==> src/rtl/noc_pkg.sv <==
// Shared NoC definitions: flit/header geometry and GPU <-> router address mapping.
package noc_pkg;

    localparam int DATA_W   = 16;
    localparam int HEADER_W = 6;
    localparam int GROUP_W  = 4;
    localparam int LEAF_W   = 2;

    localparam logic [HEADER_W-1:0] ADDR_INVALID = 6'b000000;

    // GPU ids 1..32 map to router addresses 4..35; anything else is unroutable.
    function automatic logic [HEADER_W-1:0] gpu_to_addr(input int unsigned id);
        if (id >= 1 && id <= 32) return HEADER_W'(id + 3);
        return ADDR_INVALID;
    endfunction

    function automatic int unsigned addr_to_gpu(input logic [HEADER_W-1:0] addr);
        if (addr >= 6'd4 && addr <= 6'd35) return 32'(addr) - 32'd3;
        return 0;
    endfunction

endpackage

==> src/rtl/noc_leaf_port_if.sv <==
// NI-side and group-switch-side signals of one leaf port.
interface noc_leaf_port_if #(
    parameter int DATA_W = 16
);
    logic [DATA_W-1:0] ni_data_in;
    logic              ni_valid_in;
    logic              ni_ready_out;
    logic [DATA_W-1:0] ni_data_out;
    logic              ni_valid_out;
    logic [DATA_W-1:0] up_data_out;
    logic              up_valid_out;
    logic              up_ready_in;
    logic [DATA_W-1:0] up_data_in;
    logic              up_valid_in;
    logic              up_ready_out;
    logic [7:0]        drop_count;
    logic              err_overflow;

    // Environment side: NI plus group switch.
    modport master (
        output ni_data_in, ni_valid_in, up_ready_in, up_data_in, up_valid_in,
        input  ni_ready_out, ni_data_out, ni_valid_out, up_data_out, up_valid_out,
        input  up_ready_out, drop_count, err_overflow
    );

    // Leaf port side.
    modport slave (
        input  ni_data_in, ni_valid_in, up_ready_in, up_data_in, up_valid_in,
        output ni_ready_out, ni_data_out, ni_valid_out, up_data_out, up_valid_out,
        output up_ready_out, drop_count, err_overflow
    );
endinterface

==> src/rtl/noc_flit_fifo.sv <==
// Show-ahead synchronous FIFO; the head entry is always visible on o_data.
module noc_flit_fifo #(
    parameter int WIDTH = 16,
    parameter int DEPTH = 4
) (
    input  logic                   clk,
    input  logic                   rst_n,
    input  logic                   i_push,
    input  logic [WIDTH-1:0]       i_data,
    input  logic                   i_pop,
    output logic [WIDTH-1:0]       o_data,
    output logic [$clog2(DEPTH):0] o_count
);
    localparam int AW = $clog2(DEPTH);

    logic [WIDTH-1:0] r_mem [DEPTH];
    logic [AW-1:0]    r_wr_ptr;
    logic [AW-1:0]    r_rd_ptr;
    logic [AW:0]      r_count;
    logic             w_push;
    logic             w_pop;

    // Ignore pushes when full and pops when empty.
    always_comb begin
        w_push = i_push && (int'(r_count) < DEPTH);
        w_pop  = i_pop && (r_count != '0);
    end

    // Storage array, data only: no reset needed.
    always_ff @(posedge clk) begin
        if (w_push) r_mem[r_wr_ptr] <= i_data;
    end

    // Pointers wrap naturally at the power-of-two depth; count disambiguates full/empty.
    always_ff @(posedge clk or negedge rst_n) begin
        if (!rst_n) begin
            r_wr_ptr <= '0;
            r_rd_ptr <= '0;
            r_count  <= '0;
        end else begin
            if (w_push) r_wr_ptr <= r_wr_ptr + 1'b1;
            if (w_pop)  r_rd_ptr <= r_rd_ptr + 1'b1;
            case ({w_push, w_pop})
                2'b10:   r_count <= r_count + 1'b1;
                2'b01:   r_count <= r_count - 1'b1;
                default: ;
            endcase
        end
    end

    assign o_data  = r_mem[r_rd_ptr];
    assign o_count = r_count;
endmodule

==> src/rtl/noc_leaf_port.sv <==
// Router leaf port: NI ingress with header decode, uplink register, eject arbitration.
module noc_leaf_port #(
    parameter int         DATA_W     = 16,
    parameter int         HEADER_W   = 6,
    parameter logic [3:0] GROUP_ID   = 4'd5,
    parameter logic [1:0] LEAF_ID    = 2'd0,
    parameter int         FIFO_DEPTH = 4
) (
    input  logic           clk,
    input  logic           reset,
    noc_leaf_port_if.slave bus
);
    import noc_pkg::*;

    localparam int CW = $clog2(FIFO_DEPTH) + 1;
    localparam logic [HEADER_W-1:0] LOCAL = {GROUP_ID, LEAF_ID};

    function automatic logic [HEADER_W-1:0] hdr_of(input logic [DATA_W-1:0] f);
        return f[DATA_W-1 -: HEADER_W];
    endfunction

    function automatic logic [7:0] sat_add(input logic [7:0] a, input logic [1:0] b);
        logic [8:0] s;
        s = {1'b0, a} + {7'b0, b};
        return s[8] ? 8'hFF : s[7:0];
    endfunction

    logic [DATA_W-1:0] w_in_head, w_ej_head;
    logic [CW-1:0]     w_in_count, w_ej_count;
    logic              w_in_empty, w_in_full, w_ej_empty, w_ej_full;
    logic              w_ni_ready, w_up_ready, w_in_push, w_in_pop, w_ej_push, w_ej_pop;
    logic              w_dn_acc, w_drop_ovf, w_drop_mis;
    logic              w_head_lb, w_head_up, w_head_inv, w_load_ok, w_gnt_dn, w_gnt_lb;
    logic [1:0]        w_drops;

    logic              r_inflight, r_prio, r_err_ovf;
    logic [7:0]        r_drop_count;
    logic              r_up_vld_p1, r_ej_vld_p1;
    logic [DATA_W-1:0] r_up_data_p1, r_ej_data_p1;

    noc_flit_fifo #(.WIDTH(DATA_W), .DEPTH(FIFO_DEPTH)) u_ingress (
        .clk(clk), .rst_n(reset), .i_push(w_in_push), .i_data(bus.ni_data_in),
        .i_pop(w_in_pop), .o_data(w_in_head), .o_count(w_in_count)
    );

    noc_flit_fifo #(.WIDTH(DATA_W), .DEPTH(FIFO_DEPTH)) u_eject (
        .clk(clk), .rst_n(reset), .i_push(w_ej_push), .i_data(bus.up_data_in),
        .i_pop(w_ej_pop), .o_data(w_ej_head), .o_count(w_ej_count)
    );

    // Flow control, head decode, eject arbitration and drop accounting.
    always_comb begin
        w_in_empty = (w_in_count == '0);
        w_in_full  = (int'(w_in_count) == FIFO_DEPTH);
        w_ej_empty = (w_ej_count == '0);
        w_ej_full  = (int'(w_ej_count) == FIFO_DEPTH);
        // Reserve a slot for the flit the NI may send in answer to last cycle's ready.
        w_ni_ready = reset && ((int'(w_in_count) + int'(r_inflight)) < FIFO_DEPTH);
        w_up_ready = reset && !w_ej_full;
        w_in_push  = bus.ni_valid_in && !w_in_full;
        w_drop_ovf = bus.ni_valid_in && w_in_full;
        w_head_inv = !w_in_empty && (hdr_of(w_in_head) == ADDR_INVALID);
        w_head_lb  = !w_in_empty && (hdr_of(w_in_head) == LOCAL);
        w_head_up  = !w_in_empty && !w_head_inv && !w_head_lb;
        w_load_ok  = !r_up_vld_p1 || bus.up_ready_in;
        // r_prio == 0 favours the downlink side.
        w_gnt_dn   = !w_ej_empty && (!w_head_lb || !r_prio);
        w_gnt_lb   = w_head_lb && !w_gnt_dn;
        w_in_pop   = w_head_inv || w_gnt_lb || (w_head_up && w_load_ok);
        w_ej_pop   = w_gnt_dn;
        w_dn_acc   = bus.up_valid_in && w_up_ready;
        w_ej_push  = w_dn_acc && (hdr_of(bus.up_data_in) == LOCAL);
        w_drop_mis = w_dn_acc && (hdr_of(bus.up_data_in) != LOCAL);
        w_drops    = {1'b0, w_drop_ovf} + {1'b0, w_head_inv} + {1'b0, w_drop_mis};
    end

    // Control state: inflight slot, arbiter priority, error/drop statistics.
    always_ff @(posedge clk or negedge reset) begin
        if (!reset) begin
            r_inflight   <= 1'b0;
            r_prio       <= 1'b0;
            r_err_ovf    <= 1'b0;
            r_drop_count <= 8'd0;
        end else begin
            r_inflight   <= w_ni_ready;
            if (w_head_lb && !w_ej_empty) r_prio <= ~r_prio;
            if (w_drop_ovf) r_err_ovf <= 1'b1;
            r_drop_count <= sat_add(r_drop_count, w_drops);
        end
    end

    // Stage p1, uplink: reload whenever the register is empty or being drained.
    always_ff @(posedge clk or negedge reset) begin
        if (!reset) begin
            r_up_vld_p1  <= 1'b0;
            r_up_data_p1 <= '0;
        end else if (w_load_ok) begin
            r_up_vld_p1 <= w_head_up;
            if (w_head_up) r_up_data_p1 <= w_in_head;
        end
    end

    // Stage p1, eject: one-cycle pulse carrying the granted flit.
    always_ff @(posedge clk or negedge reset) begin
        if (!reset) begin
            r_ej_vld_p1  <= 1'b0;
            r_ej_data_p1 <= '0;
        end else begin
            r_ej_vld_p1 <= w_gnt_dn || w_gnt_lb;
            if (w_gnt_dn)      r_ej_data_p1 <= w_ej_head;
            else if (w_gnt_lb) r_ej_data_p1 <= w_in_head;
        end
    end

    assign bus.ni_ready_out = w_ni_ready;
    assign bus.up_ready_out = w_up_ready;
    assign bus.up_valid_out = r_up_vld_p1;
    assign bus.up_data_out  = r_up_data_p1;
    assign bus.ni_valid_out = r_ej_vld_p1;
    assign bus.ni_data_out  = r_ej_data_p1;
    assign bus.drop_count   = r_drop_count;
    assign bus.err_overflow = r_err_ovf;
endmodule

==> src/flat_wrapper.sv <==
// flat-port wrapper written by rule: the top's interface ports become plain ports
module noc_leaf_port_flat import noc_pkg::*;
#(
    parameter int         DATA_W     = 16,
    parameter int         HEADER_W   = 6,
    parameter logic [3:0] GROUP_ID   = 4'd5,
    parameter logic [1:0] LEAF_ID    = 2'd0,
    parameter int         FIFO_DEPTH = 4
)
  (clk, reset, bus_ni_data_in, bus_ni_valid_in, bus_up_ready_in, bus_up_data_in, bus_up_valid_in, bus_ni_ready_out, bus_ni_data_out, bus_ni_valid_out, bus_up_data_out, bus_up_valid_out, bus_up_ready_out, bus_drop_count, bus_err_overflow);
  noc_leaf_port_if #(.DATA_W(DATA_W)) bus_i ();
  input  logic clk;
  input  logic reset;
  input wire logic [$bits(bus_i.ni_data_in)-1:0] bus_ni_data_in;
  input wire logic [$bits(bus_i.ni_valid_in)-1:0] bus_ni_valid_in;
  input wire logic [$bits(bus_i.up_ready_in)-1:0] bus_up_ready_in;
  input wire logic [$bits(bus_i.up_data_in)-1:0] bus_up_data_in;
  input wire logic [$bits(bus_i.up_valid_in)-1:0] bus_up_valid_in;
  output wire logic [$bits(bus_i.ni_ready_out)-1:0] bus_ni_ready_out;
  output wire logic [$bits(bus_i.ni_data_out)-1:0] bus_ni_data_out;
  output wire logic [$bits(bus_i.ni_valid_out)-1:0] bus_ni_valid_out;
  output wire logic [$bits(bus_i.up_data_out)-1:0] bus_up_data_out;
  output wire logic [$bits(bus_i.up_valid_out)-1:0] bus_up_valid_out;
  output wire logic [$bits(bus_i.up_ready_out)-1:0] bus_up_ready_out;
  output wire logic [$bits(bus_i.drop_count)-1:0] bus_drop_count;
  output wire logic [$bits(bus_i.err_overflow)-1:0] bus_err_overflow;
  assign bus_i.ni_data_in = bus_ni_data_in;
  assign bus_i.ni_valid_in = bus_ni_valid_in;
  assign bus_i.up_ready_in = bus_up_ready_in;
  assign bus_i.up_data_in = bus_up_data_in;
  assign bus_i.up_valid_in = bus_up_valid_in;
  assign bus_ni_ready_out = bus_i.ni_ready_out;
  assign bus_ni_data_out = bus_i.ni_data_out;
  assign bus_ni_valid_out = bus_i.ni_valid_out;
  assign bus_up_data_out = bus_i.up_data_out;
  assign bus_up_valid_out = bus_i.up_valid_out;
  assign bus_up_ready_out = bus_i.up_ready_out;
  assign bus_drop_count = bus_i.drop_count;
  assign bus_err_overflow = bus_i.err_overflow;
  noc_leaf_port #(.DATA_W(DATA_W), .HEADER_W(HEADER_W), .GROUP_ID(GROUP_ID), .LEAF_ID(LEAF_ID), .FIFO_DEPTH(FIFO_DEPTH)) u_core (.clk(clk), .reset(reset), .bus(bus_i));
endmodule
==> config.mk <==
export PLATFORM = asap7
export DESIGN_NAME = noc_leaf_port_flat
export DESIGN_NICKNAME = d
export VERILOG_FILES = /design/src/rtl/noc_pkg.sv /design/src/rtl/noc_leaf_port_if.sv /design/src/rtl/noc_flit_fifo.sv /design/src/rtl/noc_leaf_port.sv /design/src/flat_wrapper.sv
export SDC_FILE = /design/constraint.sdc
export NUM_CORES = 1
export LEC_CHECK = 0
export ABC_AREA = 1
export BUFFER_PORTS_ARGS = -buffer_cell BUFx2_ASAP7_75t_R
export CAP_MARGIN = 0
export CORE_MARGIN = 1.2
export CORE_UTILIZATION = 40
export CORNER = TC
export CTS_CLUSTER_DIAMETER = 40
export DETAILED_ROUTE_END_ITERATION = 12
export PLACE_DENSITY_LB_ADDON = 0.12
export SYNTH_ARGS = -nofsm -noshare
export SYNTH_HDL_FRONTEND = slang
export SYNTH_SLANG_ARGS = --single-unit
==> constraint.sdc <==
# times in ps, capacitances in fF
create_clock -name clk -period 572 [get_ports clk]
set_input_delay 114.4 -clock clk [delete_from_list [all_inputs] [get_ports clk]]
set_output_delay 114.4 -clock clk [all_outputs]
set_load 5 [all_outputs]
Yosys cells after proc, flatten, opt, wreduce, memory -nomap -nowiden
Memory sizes are Yosys's and may differ from the RTL's.
Cells that the tools add are included.
Widths: inputs -> output; s select.
{ "word_totals": {"regBits": 59, "mem_bits_rw": 128, "input_bits": 37, "output_inout_bits": 45, "word_cells": 92, "memories": 2} }
{ "op_classes": {"n_addsub": 12, "order_cmp": 3, "n_eq_ne": 9, "mux": 9, "n_bitwise": 1, "reduce_logical": 42} }
{ "memory_table": {"columns": ["name", "depth", "word_bits", "read_ports", "rd_ports_with_merged_regs", "write_ports", "line_no", "text"], "rows": [
  ["u_core.u_eject.r_mem", 4, 16, 1, 0, 1, "noc_flit_fifo.sv:16", "logic [WIDTH-1:0] r_mem [DEPTH];"],
  ["u_core.u_ingress.r_mem", 4, 16, 1, 0, 1, "noc_flit_fifo.sv:16", null]
]} }
{ "ops": {"columns": ["operator", "n"], "rows": [
  ["$lt 32x4->1 const B", 1],
  ["$mux 16", 2],
  ["$logic_and 1x1->1", 19],
  ["$eq 6x5->1 const B", 2],
  ["$pmux 3 s2", 2],
  ["$add 8x2->9", 1],
  ["$logic_not 1->1", 9],
  ["$add 2x1->2 const B", 4],
  ["$mux 8", 1],
  ["$add 3x1->3 const B", 2],
  ["$eq 3x3->1 const B", 2],
  ["$logic_not 3->1", 2],
  ["$logic_not 6->1", 1],
  ["$lt 3x3->1 const B", 2],
  ["$ne 6x5->1 const B", 1],
  ["$reduce_bool 2->1", 3],
  ["$reduce_bool 3->1", 2],
  ["$sub 3x1->3 const B", 2],
  ["$logic_or 1x1->1", 5],
  ["$add 3x1->4", 1],
  ["$eq 2x1->1 const B", 2],
  ["$eq 2x2->1 const B", 2],
  ["$mux 1", 4],
  ["$add 1x1->2", 1],
  ["3 further kinds", 3]
]} }

Longest topological paths before layout
Gate-level depths: netlist of the first run.
{ "depth": {"ltp_word": 13, "mapped_depth": 20, "ltp_nobuf": 18} }

Cells and area by module
From an unflattened synthesis of the first run, not the netlist that was laid out.
{ "hier_totals": {"hier_cells": 980, "hier_area_um2": 133.436} }
{ "by_module_without_submodules": {"columns": ["mod", "instances", "cells_per_inst", "area_each_um2", "seq_area_each_um2"], "rows": [
  ["noc_flit_fifo", 2, 347, 47.560, 21.316],
  ["noc_leaf_port", 1, 286, 38.316, 17.059]
]} }

Worst setup path after synthesis of the first run
OpenSTA, ideal clock, no wires.
{ "synth_timing": {"path_kind": "register to register", "startpoint": "register u_core.u_ingress.r_rd_ptr[1]", "endpoint": "register u_core.r_drop_count[3] (netlist: u_core.bus.drop_count[3])", "setup_ps": 26.1, "t_arrival_ps": 503.1, "required_ps": 545.9, "setup_slack_ps": 42.8, "path_stages_with_launch": 20, "n_path_buf": 2, "synth_period_minus_slack_ps": 529.2, "cell_sequence": "DFFASRHQNx1 -> BUFx12f -> INVx8 -> BUFx12f -> NOR2x2 -> OAI22x1 -> NAND2x2 -> NOR2x2 -> NAND2x2 -> INVx1 -> FAx1 -> OR2x2 -> FAx1 -> NAND2x1 -> NOR2x1 -> NAND2x1 -> NOR2x1 -> INVx1 -> OR3x1 -> OAI21x1"} }
{ "synth_between": {"elab_chain_len": 7} }
{ "synth_lines": {"columns": ["item", "line_no", "text"], "rows": [
  ["from (decl)", "noc_flit_fifo.sv:18", "logic [AW-1:0] r_rd_ptr;"],
  ["from (signal assigned)", "noc_flit_fifo.sv:42", "if (w_pop) r_rd_ptr <= r_rd_ptr + 1'b1;"],
  ["$mem_v2 4x16", null, null],
  ["$logic_not 6->1", "noc_leaf_port.sv:62", "w_head_inv = !w_in_empty && (hdr_of(w_in_head) == ADDR_INVALID);"],
  ["$logic_and 1x1->1", "noc_leaf_port.sv:62", null],
  ["$add 1x1->2", "noc_leaf_port.sv:74", "w_drops = {1'b0, w_drop_ovf} + {1'b0, w_head_inv} + {1'b0, w_drop_mis};"],
  ["$add 2x1->2", "noc_leaf_port.sv:74", null],
  ["$add 8x2->9", "noc_leaf_port.sv:24", "s = {1'b0, a} + {7'b0, b};"],
  ["$mux 8", "noc_leaf_port.sv:25", "return s[8] ? 8'hFF : s[7:0];"],
  ["to (signal assigned)", "noc_leaf_port.sv:88", "r_drop_count <= sat_add(r_drop_count, w_drops);"],
  ["to (decl)", "noc_leaf_port.sv:37", "logic [7:0] r_drop_count;"]
]} }
No other way between the ends.
A chain may end at the register's enable or synchronous reset.

Final worst setup path of the first run
{ "layout_timing": {"startpoint": "register u_core.u_ingress.r_rd_ptr[0]", "endpoint": "register u_core.r_drop_count[6] (netlist: u_core.bus.drop_count[6])"} }
The elaborated chain is that of the path after synthesis.

==> impl_metrics.toml, run 1 <==
[power_and_ir_drop]
power.leakage_nw = 108.7
ir_worst_vdd_v = 0.003026
power_mw = 1.906
power_density_nw_per_um2 = 13450

[synthesis]
ys_warn_count = 1
syn_inst = 901
synth-xor-area-share = 0.01818
avgSynthCellArea_um2 = 0.1398
synth_comb_area_leader = "compound AO/OA/AOI/OAI gates"
synth_fa_ha_area_frac = 0.003241
yosysMostFrequentCell = "NAND2x1"
async_reset_ff_frac = 0.3155
yosysUniqueCellTypes = 34
netlist_top_cells_area = "DFFHQNx1, DFFASRHQNx1, NAND2x1"
synthFlopType = "DFFHQNx1"
synth_compound_area_frac = 0.2205
synth_top_cell_area_share = 0.2964
synth.yosys.seq_area_share = 0.4740
synth.largest_area_cell = "DFFHQNx1"
synth_simple_gate_area_frac = 0.2201
synthTopCellsByCount = "NAND2x1, DFFHQNx1, AO21x1, NOR2x1, OA21x2"
ys_seq_elements = 187
syn-cell-area_um2 = 125.9

[floorplan]
die-area_um2 = 405.8
dieWidth_um = 20.14
start_util = 0.4064
die_h_um = 20.14
placementRows = 65
io_pins = 82
coreArea_um2 = 309.9

[timing]
rsz0062_at_grt = "no"
hold_viol = 0
finalMaxSlewViolations = 0
relSlewSlack = 0.2607
period_needed_ps = 540.3
worst_slew_pin_slew_ps = 236.6
fin_ws_ps = 31.68
fmax_mhz = 1851
finalSetupTns_ps = 0
skew_ps = 7.245
setup_viol_count_final = 0
post-route-period-util = 0.9446

[run]
cap_viol_max_count = 0

[layout]
final_layout_size_suffix_gt1_frac = 0.2692
antenna_cells = 0
final_nets = 1066
final_core_util = 0.4574
area_delta_synth_final_pct = 12.56
instances_no_fill = 1170

[placement]
dp_slack_ps = 13.66
dp_hpwl_um = 1628
port_buffers = 81
placedCellCount = 1134
place_congestion = 0.5370

[clock_network]
cts_inserted_buffers = 17
clock_path_buffers = 2
cts_tree = "built"
worstSkewPairLatency_ps = 89
clk_pin_slew_ps = 20
cts_max_level = 4
clock-sinks = 187
root_buffer = "BUFx4"

[routing]
wl_per_cell_um = 1.994
ant_nets = 0
dr_wl_m3_um = 1112
vias = 7727
dr.pass1.iters = 3
wl_m2_um = 1042
wl_m4_um = 109
drtIter0Drc = 163
viasPerCell = 6.604
drc_errors = 0
routed_wl_um = 2333

[hold_path]
min_path_type = "reg -> reg"

[setup_path]
worst-setup-path-type = "reg -> reg"
worstPathMaxFanout = 15
critPathRequiredTime_ps = 640
cp_slowest_cell = "DFFASRHQNx1"
arrival_ps = 608
startpoint_type = "flip-flop"
path_common_cell = "NAND2x1"
cp_cell_sequence = "INVx2 -> OAI21x1 -> OAI22x1 -> NAND2x2 -> NOR2x2 -> NAND2x2 -> INVx1 -> FAx1 -> OR2x2 -> FAx1 -> NAND2x1 -> NOR2x1 -> NAND2x1 -> NOR2x1 -> BUFx3 -> NAND2x1 -> OA21x2"
cp_slowest_stage_delay_ps = 70
endpoint_kind = "flip-flop"

[global_route]
grt_pass1_wl_um = 3740
grt_use_total = 0.07191
gr-total-overflow = 0
grt_max_degree = 61
first_global_vias = 7308

[status]
status = "completed"
[repair_timing]
item | in CTS | in global routing
resized for setup | 0 | 6
setup buffers | 0 | 4
hold buffers | 0 | 0
setup endpoints to repair | 0 | 8
[metal layers]
metal	GRT usage	up-vias	share of wire
M7	0	-	0
M1	-	3113	-
M3	0.1406	231	0.48
M2	0.1726	4300	0.45
M6	0	0	0
M5	0.01910	0	0.030
M4	0.01900	83	0.047
[cells by family after synthesis]
family,count (synthesis)
compound gates,275
xor+xnor,14
fa+ha+maj,2
flops,187
simple gates,299
other cells,1
buf+inv,123
[cells in the final DEF, fill, tap and decap left out, types with 3 or more instances in the layout]
| cell type | instances |
|---|---|
| BUFx2 | 82 |
| TIEHIx1 | 59 |
| OAI21x1 | 21 |
| DFFHQNx1 | 128 |
| XOR2x2 | 11 |
| BUFx10 | 17 |
| NOR2x1 | 83 |
| OA21x2 | 83 |
| BUFx3 | 13 |
| NAND2x2 | 3 |
| NAND2x1 | 155 |
| NOR2x2 | 12 |
| AND2x2 | 19 |
| OAI22x1 | 3 |
| NAND3x1 | 4 |
| DFFASRHQNx1 | 59 |
| AOI21x1 | 23 |
| BUFx4f | 4 |
| XOR2x1 | 3 |
| CKINVDCx5p33 | 3 |
| OA22x2 | 10 |
| AND3x1 | 9 |
| INVx1 | 68 |
| OR3x1 | 7 |
| AO32x1 | 14 |
| BUFx6f | 5 |
| AO21x1 | 120 |
| OR2x2 | 4 |
[where the power goes]
group / internal [mW] / switching (mW) / total (mW) / leakage [nW]
clock: 0.147 / 0.159 / 0.306 / 7.07
sequential: 0.599 / 0.0953 / 0.694 / 39.0
combinational: 0.412 / 0.495 / 0.907 / 62.6
total: 1.16 / 0.749 / 1.91 / 109
[sequential cells by signal (all words and copies together), names as in the netlist]
| signal | cells |
|---|---|
| u_core.r_prio | 1 |
| u_core.bus.err_overflow | 1 |
| u_core.bus.up_data_out | 16 |
| u_core.bus.up_valid_out | 1 |
| u_core.u_eject.r_rd_ptr | 2 |
| u_core.u_ingress.r_mem | 64 |
| u_core.bus.ni_valid_out | 1 |
| u_core.bus.ni_data_out | 16 |
| u_core.u_ingress.o_count | 3 |
| u_core.u_ingress.r_wr_ptr | 2 |
| u_core.u_eject.o_count | 3 |
| u_core.bus.drop_count | 8 |
| u_core.u_ingress.r_rd_ptr | 2 |
| u_core.u_eject.r_mem | 64 |
| u_core.u_eject.r_wr_ptr | 2 |
| u_core.r_inflight | 1 |
[worst paths after layout]
path	slack [ps]	start	depth (start not counted)	endpoint
setup / recovery	32	u_core.u_ingress.r_rd_ptr[0]	17	u_core.bus.drop_count[6]
setup reg to reg	32	u_core.u_ingress.r_rd_ptr[0]	17	u_core.bus.drop_count[6]
hold / removal	49	u_core.u_eject.r_mem[0][15]	1	u_core.u_eject.r_mem[0][15]
min in group asynchronous	68	reset	2	u_core.bus.drop_count[3]
max in group asynchronous	438	reset	2	u_core.bus.up_data_out[5]
hold reg to reg	49	u_core.u_eject.r_mem[0][15]	1	u_core.u_eject.r_mem[0][15]
[layout make-up]
class,count,area (µm²)
Clock inverter,11,2.187
Multi-Input combinational cell,590,58.19
Fill cell,1635,168.1
Clock buffer,21,3.791
Tie cell,59,2.581
Tap cell,130,3.791
Timing Repair Buffer,101,8.092
Inverter,71,3.441
Sequential cell,187,59.69
[metrics by stage]
| step | cell area [µm²] | hold slack [ps] |
|---|---|---|
| 2_1_floorplan | 128.5 | 48.22 |
| 3_3_place_gp | 135.0 | 49.62 |
| 3_5_place_dp | 135.0 | 50.14 |
| 4_1_cts | 141.0 | 47.90 |
| 5_1_grt | 141.8 | 45.48 |
| 6_report | 141.8 | 49.49 |
[worst max-delay path: cells and delay by family, from the launching register on]
family                     cells  cell delay (ps)
adders and majority gates      2               80
DFF                            1               70
and+or+nand+nor                9              192
buffers and inverters          3               88
AOI/OAI and AO/OA              3               84
Power figures use the tool's default switching activity.
==> run 2, diff against run 1 <==
Settings changed: REMOVE_ABC_BUFFERS set to 1.
==> run 2 against run 1 <==
- critical path depth increased by 1
- sequential cell count unchanged
- clock power rose by 19%
- global-route usage shrank 0.17 points
- clock skew rose by 5.7 ps
- first-iteration DRC count is 13% higher
- sequential power hardly changed
- largest cell class unchanged
==> impl_metrics.toml, run 2 (same netlist as run 1, synthesis figures left out) <==
[status]
status = "completed"

[floorplan]
placementRows = 65
coreArea_um2 = 309.9
die-area_um2 = 405.8
die_h_um = 20.14
dieWidth_um = 20.14
start_util = 0.4064
io_pins = 82

[power_and_ir_drop]
power_mw = 1.989
ir_worst_vdd_v = 0.003250
power.leakage_nw = 112.1
power_density_nw_per_um2 = 13900

[global_route]
grt_pass1_wl_um = 3670
gr-total-overflow = 0
grt_use_total = 0.07024
grt_max_degree = 61
first_global_vias = 6968

[routing]
dr.pass1.iters = 4
drc_errors = 0
routed_wl_um = 2347
viasPerCell = 6.550
ant_nets = 0
wl_m4_um = 97
wl_per_cell_um = 1.981
wl_m2_um = 1028
dr_wl_m3_um = 1153
drtIter0Drc = 184
vias = 7762

[clock_network]
cts_inserted_buffers = 17
clock_path_buffers = 2
worstSkewPairLatency_ps = 94
clk_pin_slew_ps = 19
root_buffer = "BUFx4"
cts_max_level = 4
cts_tree = "built"
ctsHoldBuffers = 0
clock-sinks = 187

[layout]
fin_area_um2 = 143.0
mostFrequentLayoutCells = "NAND2x1, DFFHQNx1, AO21x1"
final_nets = 1081
final_common_cell = "NAND2x1"
area_delta_synth_final_pct = 13.57
top_regs = "u_core.u_eject.r_mem (64), u_core.u_ingress.r_mem (64)"
instances_no_fill = 1185
antenna_cells = 0
final_layout_size_suffix_gt1_frac = 0.2796
final_core_util = 0.4615
fillers = 1612

[timing]
worst_slew_pin_slew_ps = 235.8
setup_viol_count_final = 0
post-route-period-util = 0.9525
period_needed_ps = 544.8
skew_ps = 12.99
finalSetupTns_ps = 0
relSlewSlack = 0.2632
fin_ws_ps = 27.18
fin_hold_ws_ps = 48.11
fmax_mhz = 1835
hold_viol = 0
finalMaxSlewViolations = 0

[hold_path]
hp-start = "bus_up_data_in[9]"
min_path_type = "in -> reg"

[run]
cap_viol_max_count = 0

[setup_path]
startpoint_type = "flip-flop"
critPathRequiredTime_ps = 637
r2r_start = "u_core.u_ingress.r_rd_ptr[1]"
arrival_ps = 610
worst-setup-path-type = "reg -> reg"
endpoint_kind = "flip-flop"
worstPathMaxFanout = 13
setup.worst_path.start = "u_core.u_ingress.r_rd_ptr[1]"

[placement]
dp_hpwl_um = 1574
placedCellCount = 1135
placed_cell_area_um2 = 135.0
port_buffers = 81
place_congestion = 0.5177
dp_slack_ps = -10.01
-- run 2: per-layer routing --
metal	global-route usage	share of wire	vias to the layer above
M6	0	0	0
M4	0.01919	0.041	72
M3	0.1387	0.49	222
M7	0	0	-
M1	-	-	3143
M5	0.01950	0.029	0
M2	0.1659	0.44	4325
-- run 2: area by class of cell --
type	instances	area, µm²	share of cell area
tie	59	2.581	0.01804
sequential	187	59.69	0.4173
inverter	71	3.310	0.02314
timing repair buffer	115	9.069	0.06340
timing repair inverter	1	0.1166	0.0008155
tap	130	3.791	0.02650
clock inverter	7	0.7290	0.005097
clock buffer	25	5.555	0.03884
multi-input combinational	590	58.19	0.4068
-- run 2: path summary, 6_finish.rpt --
kind | slack, ps | to | cells after the start
max | 27 | u_core.bus.drop_count[1] | 18
min | 48 | u_core.u_eject.r_mem[1][9] | 2
max reg2reg | 27 | u_core.bus.drop_count[1] | 18
min reg2reg | 50 | u_core.u_eject.r_mem[0][11] | 1
max in group asynchronous | 442 | u_core.bus.up_data_out[3] | 2
min in group asynchronous | 73 | u_core.bus.up_data_out[10] | 2
-- run 2: power by group --
part	internal (mW)	switching, mW	total [mW]
registers	0.599	0.0928	0.692
clock network	0.212	0.152	0.364
logic	0.429	0.504	0.933
total	1.24	0.749	1.99
-- run 2: worst max-delay path, cell delays in order (launching register included) --
cell         delay, ps
DFFASRHQNx1         66
BUFx10              34
BUFx3               24
OAI21x1             13
NOR2x1              18
OAI22x1             24
NOR2x1              20
NAND2x2             22
INVx1               15
FAx1                58
OR2x2               35
FAx1                30
NAND2x1             26
NOR2x1              22
NAND2x1             19
NOR2x1              20
INVx1               16
OR3x1               37
NAND2x1             13
-- run 2: what timing repair did --
action                                  4_1_cts  5_1_grt
setup buffers                                 1       15
resized for setup                             4        2
cloned                                        0        2
pin swaps                                     0        3
endpoints found under the setup margin        2        7
==> run 3, diff against run 2 <==
Settings changed: PLACE_DENSITY set to 0.6, PLACE_DENSITY_LB_ADDON 0.12 to not set.
==> run 3 against run 2 <==
- critical path depth unchanged
- clock skew decreased by 5.9 ps
- wire length decreased by 4.1%
- largest power group unchanged
==> impl_metrics.toml, run 3 (same netlist as run 1, synthesis figures left out) <==
[status]
status = "completed"

[clock_network]
clock-sinks = 187
clock_path_buffers = 2
worstSkewPairLatency_ps = 88
cts_max_level = 4
root_buffer = "BUFx4"
cts_tree = "built"
cts_inserted_buffers = 17
clk_pin_slew_ps = 17

[floorplan]
io_pins = 82
die_h_um = 20.14
dieWidth_um = 20.14
coreArea_um2 = 309.9
placementRows = 65
start_util = 0.4064
die-area_um2 = 405.8

[timing]
fin_hold_ws_ps = 50.25
post-route-period-util = 0.9522
setup_viol_count_final = 0
fmax_mhz = 1836
hold_viol = 0
worst_slew_pin_slew_ps = 233.2
finalMaxSlewViolations = 0
period_needed_ps = 544.7
skew_ps = 7.050
relSlewSlack = 0.2712

[layout]
final_common_cell = "NAND2x1"
area_delta_synth_final_pct = 12.31
antenna_cells = 0
top_regs = "u_core.u_eject.r_mem (64), u_core.u_ingress.r_mem (64)"
mostFrequentLayoutCells = "NAND2x1, DFFHQNx1, AO21x1"
fin_area_um2 = 141.4
fillers = 1593
final_nets = 1068
final_layout_size_suffix_gt1_frac = 0.2716

[global_route]
grt_use_m2 = 0.1598
grtUsagem4 = 0.01805
first_global_vias = 7239
grt-busiest-layer = "M2"
grt_max_degree = 61
grt_pass1_wl_um = 3632
grt_use_total = 0.06889
m3_usage = 0.1367
gr-total-overflow = 0

[setup_path]
cp_cell_sequence = "BUFx10 -> BUFx6f -> OAI21x1 -> NOR2x1 -> OAI22x1 -> NOR2x1 -> NAND2x2 -> INVx1 -> FAx1 -> OR2x2 -> FAx1 -> NAND2x1 -> NOR2x1 -> NAND2x1 -> NOR2x2 -> INVx1 -> OR3x1 -> NAND2x1"
r2r_start = "u_core.u_ingress.r_rd_ptr[1]"
worst-setup-path-type = "reg -> reg"
worstPathMaxFanout = 9
setup.worst_path.start = "u_core.u_ingress.r_rd_ptr[1]"
critical_path_buf_inv_count = 4
startpoint_type = "flip-flop"
critPathRequiredTime_ps = 638
critPathTopFamily = "simple AND/OR/NAND/NOR gates"
cp_slowest_stage_delay_ps = 66
endpoint_kind = "flip-flop"
cp_slowest_cell = "DFFASRHQNx1"
arrival_ps = 611

[power_and_ir_drop]
power_mw = 1.924
ir_worst_vdd_v = 0.003723
power.leakage_nw = 108.8
power_density_nw_per_um2 = 13600

[routing]
drtIter0Drc = 170
viasPerCell = 6.580
drc_errors = 0
routed_wl_um = 2251
wl_per_cell_um = 1.921
dr.pass1.iters = 4
vias = 7712
ant_nets = 0

[placement]
dp_hpwl_um = 1563
port_buffers = 81
placed_cell_area_um2 = 134.9
place_congestion = 0.5262

[hold_path]
hp-start = "u_core.u_eject.r_mem[0][11]"
min_path_type = "reg -> reg"

[run]
cap_viol_max_count = 0
==> run 3: path summary, 6_finish.rpt <==
path / depth (start not counted) / slack [ps] / endpoint
max in group asynchronous: 2 / 441 / u_core.bus.up_data_out[8]
hold / removal: 1 / 50 / u_core.u_eject.r_mem[0][11]
setup / recovery: 18 / 27 / u_core.bus.drop_count[1]
min in group asynchronous: 2 / 70 / u_core.bus.up_data_out[12]
hold reg to reg: 1 / 50 / u_core.u_eject.r_mem[0][11]
setup reg to reg: 18 / 27 / u_core.bus.drop_count[1]
==> run 3: layout make-up <==
type / instances / area, µm² / share of cell area
Clock buffer: 26 / 4.782 / 0.03381
Clock inverter: 6 / 0.9623 / 0.006803
Inverter: 71 / 3.310 / 0.02340
Multi-Input combinational cell: 590 / 58.25 / 0.4118
Sequential cell: 187 / 59.69 / 0.4220
Tap cell: 130 / 3.791 / 0.02680
Tie cell: 59 / 2.581 / 0.01825
Timing Repair Buffer: 103 / 8.077 / 0.05711
==> run 3: power by group <==
| part | switching (mW) | internal [mW] | total, mW | leakage, nW |
|---|---|---|---|---|
| Sequential | 0.0946 | 0.599 | 0.694 | 39.0 |
| Combinational | 0.495 | 0.417 | 0.911 | 62.2 |
| Clock | 0.144 | 0.174 | 0.318 | 7.62 |
==> run 3: what timing repair did <==
item | in CTS | in global routing
pin swaps | 0 | 1
hold buffers | 0 | 0
gates cloned | 0 | 1
setup buffers | 0 | 5
endpoints found under the hold margin | 0 | 0
endpoints found under the setup margin | 1 | 4
resized for setup | 1 | 4
==> run 3: metal layers <==
layer	vias to the layer above	routed length (µm)
M3	257	1100
M2	4254	962
M6	0	0
M4	82	112
M5	2	76
M7	-	0
M1	3117	-
==> run 3: worst reg2reg max path, delay by kind of cell, from the launching register on <==
kind	cells	stage delay, ps
flops	1	66
compound gates	2	39
buf+inv	4	93
fa+ha+maj	2	88
simple gates	10	239
==> run 3: per-stage QoR <==
step / setup slack, ps / TNS, ps / instances / utilization
finish: 27.32 / 0 / 1172 / 0.4564
global route: -1.951 / -1.951 / 1172 / 0.4564
CTS: 0.09098 / 0 / 1166 / 0.4545
detailed placement: 2.178 / 0 / 1134 / 0.4353
global placement: 11.04 / 0 / 1134 / 0.4353
floorplan: -88.41 / -508.3 / 907 / -
